$ cat src/rtl/ibex_pext_ex_seq_pkg.sv
// Shared types and constants for the P-extension execute-stage sequencer.
package ibex_pext_ex_seq_pkg;

  // Width of each ALU intermediate-value register (32-bit data plus carry/guard bits).
  localparam int unsigned PEXT_IMD_W = 34;

  typedef enum logic [1:0] {
    SEQ_IDLE = 2'd0,
    SEQ_BUSY = 2'd1,
    SEQ_HOLD = 2'd2
  } pext_seq_state_e;

endpackage

$ cat src/rtl/ibex_pext_ex_seq_if.sv
// Sequencer <-> P-ALU connection: enable, completion, result and intermediate values.
interface ibex_pext_ex_seq_if;

  logic                                                alu_en;
  logic                                                valid;
  logic [31:0]                                         result;
  logic                                                set_ov;
  logic [1:0][ibex_pext_ex_seq_pkg::PEXT_IMD_W-1:0]    imd_val_d;
  logic [1:0]                                          imd_val_we;
  logic [1:0][ibex_pext_ex_seq_pkg::PEXT_IMD_W-1:0]    imd_val_q;

  // Sequencer side
  modport master (
    output alu_en, imd_val_q,
    input  valid, result, set_ov, imd_val_d, imd_val_we
  );

  // ALU side
  modport slave (
    input  alu_en, imd_val_q,
    output valid, result, set_ov, imd_val_d, imd_val_we
  );

endinterface

$ cat src/rtl/ibex_pext_ex_seq_chk.sv
// Protocol checks on the sequencer's issue interface.
module ibex_pext_ex_seq_chk
  import ibex_pext_ex_seq_pkg::*;
(
  input logic            clk_i,
  input logic            rst_ni,
  input pext_seq_state_e state,
  input logic            en
);

  // ID must keep the instruction valid for the whole of a multi-cycle op
  a_en_held_in_busy: assert property (@(posedge clk_i) disable iff (!rst_ni)
    (state == SEQ_BUSY) |-> en);

endmodule

$ cat src/rtl/ibex_pext_imd_regs.sv
// Two-entry intermediate-value register bank with per-entry write enable
// and a synchronous clear that overrides any write.
module ibex_pext_imd_regs
  import ibex_pext_ex_seq_pkg::*;
(
  input  logic                        clk_i,
  input  logic                        rst_ni,
  input  logic                        clr_i,
  input  logic [1:0]                  we_i,
  input  logic [1:0][PEXT_IMD_W-1:0]  d_i,
  output logic [1:0][PEXT_IMD_W-1:0]  q_o
);

  // Register bank: clear wins over per-entry writes
  always_ff @(posedge clk_i or negedge rst_ni) begin
    if (!rst_ni) begin
      q_o <= '0;
    end else if (clr_i) begin
      q_o <= '0;
    end else begin
      for (int r = 0; r < 2; r++) begin
        if (we_i[r]) begin
          q_o[r] <= d_i[r];
        end
      end
    end
  end

endmodule

$ cat src/rtl/ibex_pext_ex_seq.sv
// Execute-stage sequencer for the P-extension ALU: gates the ALU enable,
// owns the intermediate-value registers, tracks multi-cycle ops, holds a
// result while writeback stalls and maintains the sticky vxsat flag.
module ibex_pext_ex_seq
  import ibex_pext_ex_seq_pkg::*;
#(
  parameter int unsigned MaxCycles = 8,
  parameter bit          ResetAll  = 1'b0
) (
  input  logic                clk_i,
  input  logic                rst_ni,
  input  logic                en_i,
  input  logic                kill_i,
  input  logic                wb_ready_i,
  ibex_pext_ex_seq_if.master  alu,
  output logic [31:0]         result_o,
  output logic                wb_valid_o,
  output logic                ex_ready_o,
  output logic                vxsat_o,
  input  logic                vxsat_we_i,
  input  logic                vxsat_wdata_i,
  output logic                err_timeout_o
);

  localparam logic [7:0] MAX_CNT = 8'(MaxCycles);

  pext_seq_state_e state_q, state_d;
  logic [7:0]      cnt_q, cnt_d;
  logic [31:0]     hold_result_q;
  logic            hold_ov_q;
  logic            vxsat_q, vxsat_d;
  logic            live;
  logic            capture;
  logic            timeout;
  logic            ov;
  logic            retire_ov;

  // A live cycle is an un-killed valid instruction while the ALU may work on it
  assign live = en_i & ~kill_i & (state_q != SEQ_HOLD);

  ibex_pext_imd_regs u_imd_regs (
    .clk_i  (clk_i),
    .rst_ni (rst_ni),
    .clr_i  (timeout),
    .we_i   (alu.imd_val_we & {2{live}}),
    .d_i    (alu.imd_val_d),
    .q_o    (alu.imd_val_q)
  );

  // State and cycle-count registers
  always_ff @(posedge clk_i or negedge rst_ni) begin
    if (!rst_ni) begin
      state_q <= SEQ_IDLE;
      cnt_q   <= 8'd0;
    end else begin
      state_q <= state_d;
      cnt_q   <= cnt_d;
    end
  end

  // Next-state logic, including watchdog expiry and hold capture
  always_comb begin
    state_d = state_q;
    cnt_d   = cnt_q;
    capture = 1'b0;
    timeout = 1'b0;
    case (state_q)
      SEQ_IDLE, SEQ_BUSY: begin
        if (kill_i || !en_i) begin
          state_d = SEQ_IDLE;
          cnt_d   = 8'd0;
        end else if (alu.valid) begin
          cnt_d = 8'd0;
          if (wb_ready_i) begin
            state_d = SEQ_IDLE;
          end else begin
            state_d = SEQ_HOLD;
            capture = 1'b1;
          end
        end else if (state_q == SEQ_IDLE) begin
          state_d = SEQ_BUSY;
          cnt_d   = 8'd1;
        end else if (cnt_q >= MAX_CNT) begin
          state_d = SEQ_IDLE;
          cnt_d   = 8'd0;
          timeout = 1'b1;
        end else begin
          cnt_d = cnt_q + 8'd1;
        end
      end
      SEQ_HOLD: begin
        if (wb_ready_i) begin
          state_d = SEQ_IDLE;
        end else begin
          state_d = SEQ_HOLD;
        end
      end
      default: begin
        state_d = SEQ_IDLE;
        cnt_d   = 8'd0;
      end
    endcase
  end

  // Output logic: a live result or the held result is presented to writeback
  always_comb begin
    alu.alu_en    = live;
    wb_valid_o    = 1'b0;
    result_o      = 32'd0;
    ex_ready_o    = 1'b0;
    ov            = 1'b0;
    err_timeout_o = timeout;
    case (state_q)
      SEQ_IDLE, SEQ_BUSY: begin
        if (live && alu.valid) begin
          wb_valid_o = 1'b1;
          result_o   = alu.result;
          ov         = alu.set_ov;
          ex_ready_o = wb_ready_i;
        end else begin
          wb_valid_o = 1'b0;
        end
      end
      SEQ_HOLD: begin
        wb_valid_o = 1'b1;
        result_o   = hold_result_q;
        ov         = hold_ov_q;
        ex_ready_o = wb_ready_i;
      end
      default: begin
        wb_valid_o = 1'b0;
      end
    endcase
  end

  // Hold register: optionally left out of reset since it is only read in HOLD
  if (ResetAll) begin : g_hold_rst
    // Capture result and overflow when writeback stalls (with reset)
    always_ff @(posedge clk_i or negedge rst_ni) begin
      if (!rst_ni) begin
        hold_result_q <= 32'd0;
        hold_ov_q     <= 1'b0;
      end else if (capture) begin
        hold_result_q <= alu.result;
        hold_ov_q     <= alu.set_ov;
      end
    end
  end else begin : g_hold_nrst
    // Capture result and overflow when writeback stalls (no reset)
    always_ff @(posedge clk_i) begin
      if (capture) begin
        hold_result_q <= alu.result;
        hold_ov_q     <= alu.set_ov;
      end
    end
  end

  assign retire_ov = wb_valid_o & wb_ready_i & ov;

  // Sticky saturation: a hardware set on retire always wins over a CSR clear
  always_comb begin
    vxsat_d = vxsat_q;
    if (vxsat_we_i) begin
      vxsat_d = vxsat_wdata_i | retire_ov;
    end else if (retire_ov) begin
      vxsat_d = 1'b1;
    end else begin
      vxsat_d = vxsat_q;
    end
  end

  // vxsat register
  always_ff @(posedge clk_i or negedge rst_ni) begin
    if (!rst_ni) begin
      vxsat_q <= 1'b0;
    end else begin
      vxsat_q <= vxsat_d;
    end
  end

  assign vxsat_o = vxsat_q;

  ibex_pext_ex_seq_chk u_chk (
    .clk_i  (clk_i),
    .rst_ni (rst_ni),
    .state  (state_q),
    .en     (en_i)
  );

endmodule

$ cat src/flat_wrapper.sv
// flat-port wrapper written by rule: the top's interface ports become plain ports
module ibex_pext_ex_seq_flat import ibex_pext_ex_seq_pkg::*;
#(
  parameter int unsigned MaxCycles = 8,
  parameter bit          ResetAll  = 1'b0
)
  (clk_i, rst_ni, en_i, kill_i, wb_ready_i, result_o, wb_valid_o, ex_ready_o, vxsat_o, vxsat_we_i, vxsat_wdata_i, err_timeout_o, alu_alu_en, alu_imd_val_q, alu_valid, alu_result, alu_set_ov, alu_imd_val_d, alu_imd_val_we);
  ibex_pext_ex_seq_if alu_i ();
  input  logic clk_i;
  input  logic rst_ni;
  input  logic en_i;
  input  logic kill_i;
  input  logic wb_ready_i;
  output logic [31:0] result_o;
  output logic wb_valid_o;
  output logic ex_ready_o;
  output logic vxsat_o;
  input  logic vxsat_we_i;
  input  logic vxsat_wdata_i;
  output logic err_timeout_o;
  output wire logic [$bits(alu_i.alu_en)-1:0] alu_alu_en;
  output wire logic [$bits(alu_i.imd_val_q)-1:0] alu_imd_val_q;
  input wire logic [$bits(alu_i.valid)-1:0] alu_valid;
  input wire logic [$bits(alu_i.result)-1:0] alu_result;
  input wire logic [$bits(alu_i.set_ov)-1:0] alu_set_ov;
  input wire logic [$bits(alu_i.imd_val_d)-1:0] alu_imd_val_d;
  input wire logic [$bits(alu_i.imd_val_we)-1:0] alu_imd_val_we;
  assign alu_alu_en = alu_i.alu_en;
  assign alu_imd_val_q = alu_i.imd_val_q;
  assign alu_i.valid = alu_valid;
  assign alu_i.result = alu_result;
  assign alu_i.set_ov = alu_set_ov;
  assign alu_i.imd_val_d = alu_imd_val_d;
  assign alu_i.imd_val_we = alu_imd_val_we;
  ibex_pext_ex_seq #(.MaxCycles(MaxCycles), .ResetAll(ResetAll)) u_core (.clk_i(clk_i), .rst_ni(rst_ni), .en_i(en_i), .kill_i(kill_i), .wb_ready_i(wb_ready_i), .alu(alu_i), .result_o(result_o), .wb_valid_o(wb_valid_o), .ex_ready_o(ex_ready_o), .vxsat_o(vxsat_o), .vxsat_we_i(vxsat_we_i), .vxsat_wdata_i(vxsat_wdata_i), .err_timeout_o(err_timeout_o));
endmodule
$ cat config.mk
export PLATFORM = asap7
export DESIGN_NAME = ibex_pext_ex_seq_flat
export DESIGN_NICKNAME = d
export VERILOG_FILES = /design/src/rtl/ibex_pext_ex_seq_pkg.sv /design/src/rtl/ibex_pext_ex_seq_if.sv /design/src/rtl/ibex_pext_ex_seq_chk.sv /design/src/rtl/ibex_pext_imd_regs.sv /design/src/rtl/ibex_pext_ex_seq.sv /design/src/flat_wrapper.sv
export SDC_FILE = /design/constraint.sdc
export NUM_CORES = 1
export LEC_CHECK = 0
export ABC_AREA = 1
export BUFFER_PORTS_ARGS = -buffer_cell BUFx2_ASAP7_75t_R
export CORE_ASPECT_RATIO = 0.6
export CORE_UTILIZATION = 53
export CORNER = BC
export CTS_CLUSTER_SIZE = 12
export DETAILED_ROUTE_END_ITERATION = 8
export MAX_ROUTING_LAYER = M5
export PLACE_DENSITY_LB_ADDON = 0.12
export SLEW_MARGIN = 5
export SYNTH_ARGS = -nofsm -noshare
export SYNTH_HDL_FRONTEND = slang
export SYNTH_HIERARCHICAL = 1
export SYNTH_MINIMUM_KEEP_SIZE = 0
export SYNTH_SLANG_ARGS = --single-unit
$ cat constraint.sdc
# times in ps, capacitances in fF
create_clock -name clk_i -period 270 [get_ports clk_i]
set_clock_uncertainty 15 [all_clocks]
set_input_delay 54 -clock clk_i [delete_from_list [all_inputs] [get_ports clk_i]]
set_output_delay 54 -clock clk_i [all_outputs]
set_load 3 [all_outputs]
==> results.json, run 1 <==
{
  "rsz0062_at_grt": "yes",
  "cts_made_buffers": 9,
  "hold_class": "in -> reg",
  "ys_top_cells_by_count": "NAND2x1 (202), INVx1 (109), DFFASRHQNx1 (75)",
  "worstSkewPairLatency_ps": 50,
  "cp_max_fo": 9,
  "max_freq_mhz": 3602,
  "grt_pass1_wl_um": 3028,
  "dp_cells": 975,
  "reg2reg_depth": 10,
  "dr.pass1.iters": 4,
  "status": "finished, violations left",
  "fillers": 801,
  "diodes": 0,
  "yosys.area_share.xor_xnor": 0.003660,
  "wl_m2_um": 755,
  "finalSetupTns_ps": -124.5,
  "violations": "setup timing",
  "crit_slowest_cell": "DFFASRHQNx1",
  "ys_seq_area_frac": 0.4342,
  "r2r-start": "u_core/state_q[1]$_DFFE_PN0P_",
  "fin_crit_sh": 1.028,
  "via_per_inst": 6.206,
  "grt-ovfl-total": 0,
  "ir_worst_vdd_uv": 6113,
  "slew_viol_final": 0,
  "crit_arrival_ps": 209,
  "synth_top_area_frac": 0.3244,
  "gp_congestion": 0.5867,
  "worstMarginPinSlew_ps": 83.79,
  "setup_ws_ps": -7.629,
  "drc_errors": 0,
  "drv_cap": 0,
  "holdPathStages": 3,
  "stdcell_count": 1034,
  "core_um2": 160.6,
  "grt_usage": 0.1389,
  "endpoint_kind": "primary output",
  "cts.sinks": 108,
  "path_buf_inv": 2,
  "rrSetupSlack_ps": 19,
  "synth_comb_area_leader": "simple AND/OR/NAND/NOR gates",
  "hpwlAfterDp_um": 1455,
  "ys.flop_type": "DFFASRHQNx1",
  "m4_length_um": 218,
  "criticalPathCategory": "reg -> out",
  "synth_compound_area_frac": 0.1076,
  "rows": 36,
  "synth_warnings": 34,
  "critical-path-top-delay-family": "flip-flops",
  "first_global_vias": 6305,
  "synth.most_common_cell": "NAND2x1",
  "synth_cells": 627,
  "die_area_um2": 222.5,
  "cts.htree.levels": 3,
  "synth-simple-area-share": 0.3539,
  "yosys.area_share.adder": 0,
  "drive_above_1_share": 0.3805,
  "num_vias": 6417,
  "fp.dieH_um": 11.96,
  "required_ps": 201,
  "powerDensity_nw_per_um2": 14710,
  "area_delta_synth_final_pct": 30.71,
  "cts.reportedPaths.clkPinSlew_ps": 26,
  "leakage_nw": 64.74,
  "hold_viol_final": 0,
  "cts_tree": "done",
  "setup_viol": 32,
  "port-buffer-count": 215,
  "cts-root-buf": "BUFx4",
  "synth_top_area_cell": "DFFASRHQNx1",
  "path_cells": "BUFx3 -> NAND2x2 -> NOR2x2 -> AO22x1 -> BUFx2",
  "avgSynthCellArea_um2": 0.1398,
  "cts_buffer_depth": 2,
  "async_flop_share": 0.6944,
  "chipWidth_um": 18.60,
  "synth_top_cells_by_area": "DFFASRHQNx1 (32%), NAND2x1 (20%), DFFHQNx1 (11%)",
  "drt_iter0_drc": 79,
  "r2r-end": "u_core/u_imd_regs/q_o[10]$_DFFE_PN0P_",
  "wl_m3_um": 851,
  "avgRoutedWirePerCell_um": 1.895,
  "syn_area_um2": 87.64,
  "nets": 1068,
  "synth_cell_types": 30,
  "min-delay-start": "alu_result[24]",
  "max_slew_margin": 0.7382,
  "io_pins": 216,
  "drt_wl_total_um": 1959,
  "synth_seq_cells": 108,
  "period_needed_ps": 277.6,
  "grt_max_degree": 34,
  "crit_path_start_kind": "register",
  "postRouteAntennaNets": 0,
  "hold_end": "u_core/hold_result_q[24]$_DFFE_PP_",
  "initial_core_util": 0.5457,
  "slowest_delay_ps": 47
}
## registers in the layout, indices dropped and copies added (netlist names)
register and cells:
u_core/hold_result_q 32, u_core/cnt_q 4, u_core/hold_ov_q 1, u_core/u_imd_regs/q_o 68
u_core/state_q 2, u_core/vxsat_o 1
## worst max path at each step
stage,startpoint,to,slack (ps),cells past startpoint
4_1_cts,u_core/state_q[1]$_DFFE_PN0P_,result_o[14],-6,5
2_1_floorplan,kill_i,u_core/u_imd_regs/q_o[10]$_DFFE_PN0P_,38,9
6_report,u_core/state_q[1]$_DFFE_PN0P_,result_o[20],-8,5
5_1_grt,u_core/state_q[1]$_DFFE_PN0P_,result_o[20],-15,5
3_3_place_gp,alu_valid,result_o[22],30,5
3_5_place_dp,kill_i,u_core/u_imd_regs/q_o[9]$_DFFE_PN0P_,28,9
## where the power goes
group          total, mW  internal (mW)  switching (mW)  leakage [nW]
clock network      0.333          0.111           0.222          1.23
registers          0.712          0.677          0.0347          13.6
logic              0.640          0.263           0.377          49.9
total               1.69           1.05           0.635          64.7
## worst reg2reg max path, delay by kind of cell, from the launching register on
kind / cells / stage delay [ps]
simple gates: 5 / 78
flops: 1 / 47
buf+inv: 5 / 98
## placed cells by master, fill, tap and decap left out, types with 3 or more instances in the layout
master       instances
AO22x1              18
BUFx2              217
TIEHIx1             75
OAI21x1              5
AO22x2              14
DFFHQNx1            33
DFFASRHQNx1         75
NOR2x2               6
NAND3x1             34
AOI21x1             37
BUFx6f              22
BUFx3               34
NAND2x1            201
INVx3                3
INVx1              109
NAND2x2             44
BUFx4                9
## metal layers
layer / up-vias / global-route usage / share of wire
M7: - / - / 0
M6: 0 / - / 0
M5: 0 / 0.04376 / 0.068
M4: 132 / 0.04163 / 0.11
M3: 430 / 0.1895 / 0.43
M2: 3381 / 0.2535 / 0.39
M1: 2474 / - / -
## metrics by stage
step           power (mW)  worst slack, ps  hold slack (ps)  area, um2  utilization
3_3_place_gp        1.330            30.25            30.00      107.3       0.6678
5_1_grt             1.737           -14.69          -0.1365      114.6       0.7132
6_report            1.685           -7.629           0.9116      114.6       0.7132
2_1_floorplan       1.157            37.56            22.10      90.83            -
3_5_place_dp        1.340            27.52            30.15      107.3       0.6678
4_1_cts             1.672           -6.118         0.003171      111.7       0.6957
## kinds of logic (layout without fill, tap and decap cells)
kind of cell / count (synthesis) / after routing
AOI/OAI and AO/OA: 77 / 77
other: 2 / 75
and+or+nand+nor: 293 / 296
buffers and inverters: 145 / 404
xor gates and xnor gates: 2 / 2
DFF: 108 / 108
## layout make-up
| type | instances | area (um2) | area share |
|---|---|---|---|
| Tie cell | 75 | 3.281 | 0.02864 |
| Multi-Input combinational cell | 375 | 41.60 | 0.3631 |
| Timing Repair inverter | 1 | 0.05832 | 0.0005091 |
| Tap cell | 72 | 2.100 | 0.01833 |
| Clock inverter | 5 | 1.152 | 0.01005 |
| Inverter | 114 | 5.161 | 0.04506 |
| Timing Repair Buffer | 273 | 22.05 | 0.1924 |
| Sequential cell | 108 | 38.05 | 0.3322 |
| Clock buffer | 11 | 1.108 | 0.009673 |
## what timing repair did
action | in CTS | in global routing
gates cloned | 3 | 1
endpoints found under the hold margin | 34 | 13
endpoints found under the setup margin | 35 | 34
hold buffers | 16 | 13
setup buffers | 6 | 4
pin swaps | 13 | 8
gates resized for setup | 14 | 49
Note: power is estimated with default switching activity, not from simulation.
==> run 2: changes to the inputs <==
CORE_UTILIZATION = 57   (was 53)
clock period = 340 ps   (was 270 ps; I/O delays follow)
==> results.json, run 2 (same netlist as run 1, synthesis figures left out) <==
{
  "setup_viol": 0,
  "worstMarginPinSlew_ps": 122.8,
  "chipWidth_um": 18.01,
  "largest_reg_flops": 68,
  "slowest_delay_ps": 62,
  "regArea_um2": 38.05,
  "reg2reg_depth": 7,
  "cts_buffer_depth": 2,
  "reg_top3": "u_core/u_imd_regs/q_o (68), u_core/hold_result_q (32), u_core/cnt_q (4)",
  "dr.pass1.iters": 4,
  "holdPathStages": 3,
  "area_delta_synth_final_pct": 23.34,
  "path_cells": "INVx1 -> NAND2x1 -> INVx3 -> AO22x1 -> BUFx2",
  "grt_usage": 0.1385,
  "drive_above_1_share": 0.3267,
  "crit_arrival_ps": 239,
  "hold_class": "in -> reg",
  "slew_viol_final": 0,
  "fp.dieH_um": 11.61,
  "die_area_um2": 209.0,
  "required_ps": 257,
  "postCtsHoldBufs": 0,
  "diodes": 0,
  "crit_cells": 5,
  "nets": 1015,
  "port-buffer-count": 215,
  "drv_cap": 0,
  "num_vias": 6182,
  "power.total_mw": 1.331,
  "drt_wl_total_um": 1824,
  "max_freq_mhz": 3110,
  "gp_congestion": 0.6114,
  "avgRoutedWirePerCell_um": 1.863,
  "crit_path_start_kind": "register",
  "grt-ovfl-total": 0,
  "criticalPathCategory": "reg -> out",
  "fillers": 823,
  "stdcell_count": 979,
  "status": "finished, final reports clean",
  "regMostFlops": "u_core/u_imd_regs/q_o",
  "cp_max_fo": 35,
  "leakage_nw": 57.65,
  "worstSkewPairLatency_ps": 50,
  "critical-path-top-delay-family": "buffers and inverters",
  "rsz0062_at_grt": "no",
  "cts.htree.levels": 3,
  "rows": 35,
  "cts.reportedPaths.clkPinSlew_ps": 24,
  "powerDensity_nw_per_um2": 12310,
  "hpwlAfterDp_um": 1439,
  "postRouteAntennaNets": 0,
  "grt_max_degree": 42,
  "cts_made_buffers": 9,
  "cts_tree": "done",
  "drt_iter0_drc": 117,
  "path_buf_inv": 3,
  "period_needed_ps": 321.5,
  "dp_cells": 963,
  "layout_commonest_cell": "BUFx2",
  "max_slew_margin": 0.6162,
  "fin_crit_sh": 0.9457,
  "finalSetupTns_ps": 0,
  "hold_viol_final": 0,
  "ir_worst_vdd_uv": 5243,
  "utilization": 0.7181,
  "via_per_inst": 6.315,
  "io_pins": 216,
  "drc_errors": 0,
  "core_um2": 150.5,
  "initial_core_util": 0.5822,
  "first_global_vias": 6158,
  "crit_slowest_cell": "DFFASRHQNx1",
  "grt_pass1_wl_um": 2925,
  "cts.sinks": 108,
  "multi_input_area_um2": 40.90,
  "final_cell_mix": "BUFx2 (216), NAND2x1 (202), INVx1 (110), DFFASRHQNx1 (75), TIEHIx1 (75)",
  "cts-root-buf": "BUFx4",
  "endpoint_kind": "primary output"
}
run 2: cell types whose count changed in the layout (fill, tap and decap cells not counted), sizes merged:
cell     delta
BUF        -49
CKINVDC     -2
INV         +1
NOR2        -3
run 2: layer usage:
metal,up-vias,share of wire,routed length [um],GRT usage
M2,3268,0.38,689,0.2508
M1,2365,-,-,-
M7,-,0,0,-
M6,0,0,0,-
M5,0,0.063,114,0.03957
M3,410,0.45,828,0.1966
M4,139,0.11,192,0.03904
run 2: where the power goes:
part / leakage, nW / internal [mW] / switching, mW
Combinational: 42.5 / 0.191 / 0.292
Sequential: 13.6 / 0.538 / 0.0286
Clock: 1.47 / 0.115 / 0.165
Total: 57.7 / 0.845 / 0.486
run 2: stage by stage:
stage / hold WS [ps] / area, um2 / worst slack, ps
after floorplan: 28.65 / 90.83 / 93.56
after global placement: 29.97 / 106.0 / 64.51
after detailed placement: 30.37 / 106.0 / 58.80
after CTS: 13.74 / 108.1 / 11.47
after global routing: 12.27 / 108.1 / 8.806
final: 15.10 / 108.1 / 18.47
run 2: path summary, 6_finish.rpt:
| kind | start | slack (ps) | end |
|---|---|---|---|
| min in group asynchronous | rst_ni | 17 | u_core/u_imd_regs/q_o[39]$_DFFE_PN0P_ |
| max in group asynchronous | rst_ni | 207 | u_core/u_imd_regs/q_o[20]$_DFFE_PN0P_ |
| max reg2reg | u_core/state_q[1]$_DFFE_PN0P_ | 57 | u_core/u_imd_regs/q_o[59]$_DFFE_PN0P_ |
| max | u_core/state_q[1]$_DFFE_PN0P_ | 18 | result_o[22] |
| min reg2reg | u_core/hold_result_q[5]$_DFFE_PP_ | 31 | u_core/hold_result_q[5]$_DFFE_PP_ |
| min | alu_imd_val_d[1] | 15 | u_core/u_imd_regs/q_o[1]$_DFFE_PN0P_ |
run 2: timing repair:
action,4_1_cts,5_1_grt
endpoints found under the setup margin,0,9
gates resized for setup,0,1
setup buffers,0,0
run 2: layout make-up:
class / instances / area share
tie: 75 / 0.03035
timing repair buffer: 224 / 0.1539
sequential: 108 / 0.3520
clock buffer: 11 / 0.01322
multi-input combinational: 372 / 0.3783
inverter: 114 / 0.04761
clock inverter: 5 / 0.005665
tap: 70 / 0.01888
run 2: tightest hold or removal path, delay by kind of cell:
kind	cells	cell delay, ps
simple gates	2	16
buf+inv	1	11
==> run 3: changes to the inputs <==
==> constraint.sdc (replaced) <==
# times in ps, capacitances in fF
create_clock -name clk_i -period 340 [get_ports clk_i]
set_clock_uncertainty 15 [all_clocks]
set_input_delay 51 -clock clk_i [delete_from_list [all_inputs] [get_ports clk_i]]
set_output_delay 51 -clock clk_i [all_outputs]
set_load 3 [all_outputs]
==> results.json, run 3 (same netlist as run 1, synthesis figures left out) <==
{
  "drv_cap": 0,
  "final_cell_mix": "BUFx2 (313), NAND2x1 (202), INVx1 (109), DFFASRHQNx1 (75), TIEHIx1 (75)",
  "finalSetupTns_ps": 0,
  "grt-ovfl-total": 0,
  "dr.pass1.iters": 4,
  "fin_crit_sh": 0.9273,
  "crit_arrival_ps": 249,
  "hold_ws_ps": -3.894,
  "drive_above_1_share": 0.3932,
  "multi_input_area_um2": 40.90,
  "diodes": 0,
  "crit_path_start_kind": "register",
  "violations": "hold timing",
  "gp_congestion": 0.5919,
  "avgRoutedWirePerCell_um": 1.796,
  "endpoint_kind": "primary output",
  "regMostFlops": "u_core/u_imd_regs/q_o",
  "hpwlAfterDp_um": 1404,
  "powerDensity_nw_per_um2": 11940,
  "regArea_um2": 38.05,
  "drc_errors": 0,
  "worstSkewPairLatency_ps": 52,
  "port-buffer-count": 215,
  "cp_max_fo": 35,
  "cts-root-buf": "BUFx4",
  "grt_pass1_wl_um": 3109,
  "cts_made_buffers": 9,
  "grt_max_degree": 43,
  "cts_tree": "done",
  "hold_class": "in -> async",
  "via_per_inst": 6.242,
  "io_pins": 216,
  "nets": 1113,
  "cts.sinks": 108,
  "num_vias": 6723,
  "cts.htree.levels": 3,
  "startpoint": "u_core/state_q[0]$_DFFE_PN0P_",
  "wl_m2_um": 709,
  "status": "finished, violations left",
  "ir_worst_vdd_uv": 4755,
  "first_global_vias": 6633,
  "leakage_nw": 62.12,
  "max_freq_mhz": 3172,
  "core_um2": 150.5,
  "fp.dieH_um": 11.61,
  "setup_viol": 0,
  "reg_top3": "u_core/u_imd_regs/q_o (68), u_core/hold_result_q (32), u_core/cnt_q (4)",
  "criticalPathCategory": "reg -> out",
  "chipWidth_um": 18.01,
  "initial_core_util": 0.5822,
  "drt_wl_total_um": 1934,
  "hold_viol_final": 5,
  "die_area_um2": 209.0,
  "postRouteAntennaNets": 0,
  "required_ps": 274,
  "cts_setup_buffers": 0,
  "drt_iter0_drc": 99,
  "area_delta_synth_final_pct": 31.96,
  "fillers": 736,
  "largest_reg_flops": 68,
  "rsz0062_at_grt": "no",
  "rows": 35,
  "grt_usage": 0.1468,
  "r2r-start": "u_core/state_q[1]$_DFFE_PN0P_",
  "slew_viol_final": 0,
  "m4_length_um": 197,
  "cts.reportedPaths.clkPinSlew_ps": 24,
  "worstMarginPinSlew_ps": 126.8,
  "cts_buffer_depth": 2,
  "layout_commonest_cell": "BUFx2",
  "period_needed_ps": 315.3,
  "max_slew_margin": 0.6036,
  "wl_m3_um": 919
}
-- run 3: cell types whose count changed in the layout (fill, tap and decap cells not counted) --
cell,change
BUFx2,+97
INVx4,-1
BUFx12,+1
INVx2,+1
CKINVDCx5p33,+1
INVx1,-1
-- run 3: timing repair --
item / in CTS / in global routing
hold buffers: 93 / 5
resized for setup: 0 / 0
hold endpoints to repair: 93 / 5
-- run 3: layout make-up --
type / count / area share
clock buffers: 11 / 0.01374
clock inverters: 5 / 0.007564
inverters: 114 / 0.04438
multi-input cells: 372 / 0.3536
flip-flops and latches: 108 / 0.3290
well taps: 70 / 0.01765
tie cells: 75 / 0.02837
repair buffers: 322 / 0.2056
-- run 3: path summary, 6_finish.rpt --
| kind | to | slack, ps | depth (start not counted) |
|---|---|---|---|
| min reg2reg | u_core/hold_result_q[9]$_DFFE_PP_ | 31 | 3 |
| max in group asynchronous | u_core/u_imd_regs/q_o[32]$_DFFE_PN0P_ | 222 | 2 |
| min in group clk_i | u_core/vxsat_o$_DFFE_PN0P_ | 0.9 | 3 |
| max | result_o[17] | 25 | 4 |
| max reg2reg | u_core/u_imd_regs/q_o[4]$_DFFE_PN0P_ | 61 | 6 |
| min | u_core/u_imd_regs/q_o[39]$_DFFE_PN0P_ | -4 | 1 |
-- run 3: metrics by stage --
| step | instances | area (um2) | setup slack (ps) | utilization | power (mW) |
|---|---|---|---|---|---|
| after detailed placement | 963 | 106.0 | 61.45 | 0.7044 | 1.062 |
| final | 1077 | 115.6 | 24.72 | 0.7682 | 1.381 |
| after floorplan | 700 | 90.83 | 110.6 | - | 0.9192 |
| after global placement | 963 | 106.0 | 63.56 | 0.7044 | 1.054 |
| after CTS | 1072 | 115.3 | 27.35 | 0.7658 | 1.383 |
| after global routing | 1077 | 115.6 | 14.57 | 0.7682 | 1.423 |
-- run 3: critical path, cell delays in order, from the launching register on --
cell,delay [ps]
DFFASRHQNx1,62
NAND2x1,37
INVx2,44
AO22x1,29
BUFx2,18
-- run 3: power breakdown --
part | internal, mW | switching [mW]
Combinational | 0.210 | 0.298
Sequential | 0.538 | 0.0288
Clock | 0.134 | 0.172
-- run 3: layer usage --
metal  vias to the layer above  part of all wire  GRT usage
M1                        2561                 -          -
M2                        3535              0.37     0.2566
M3                         492              0.48     0.2237
M4                         135              0.10    0.03512
M5                           0             0.056    0.03799
M6                           0                 0          -
M7                           -                 0          -
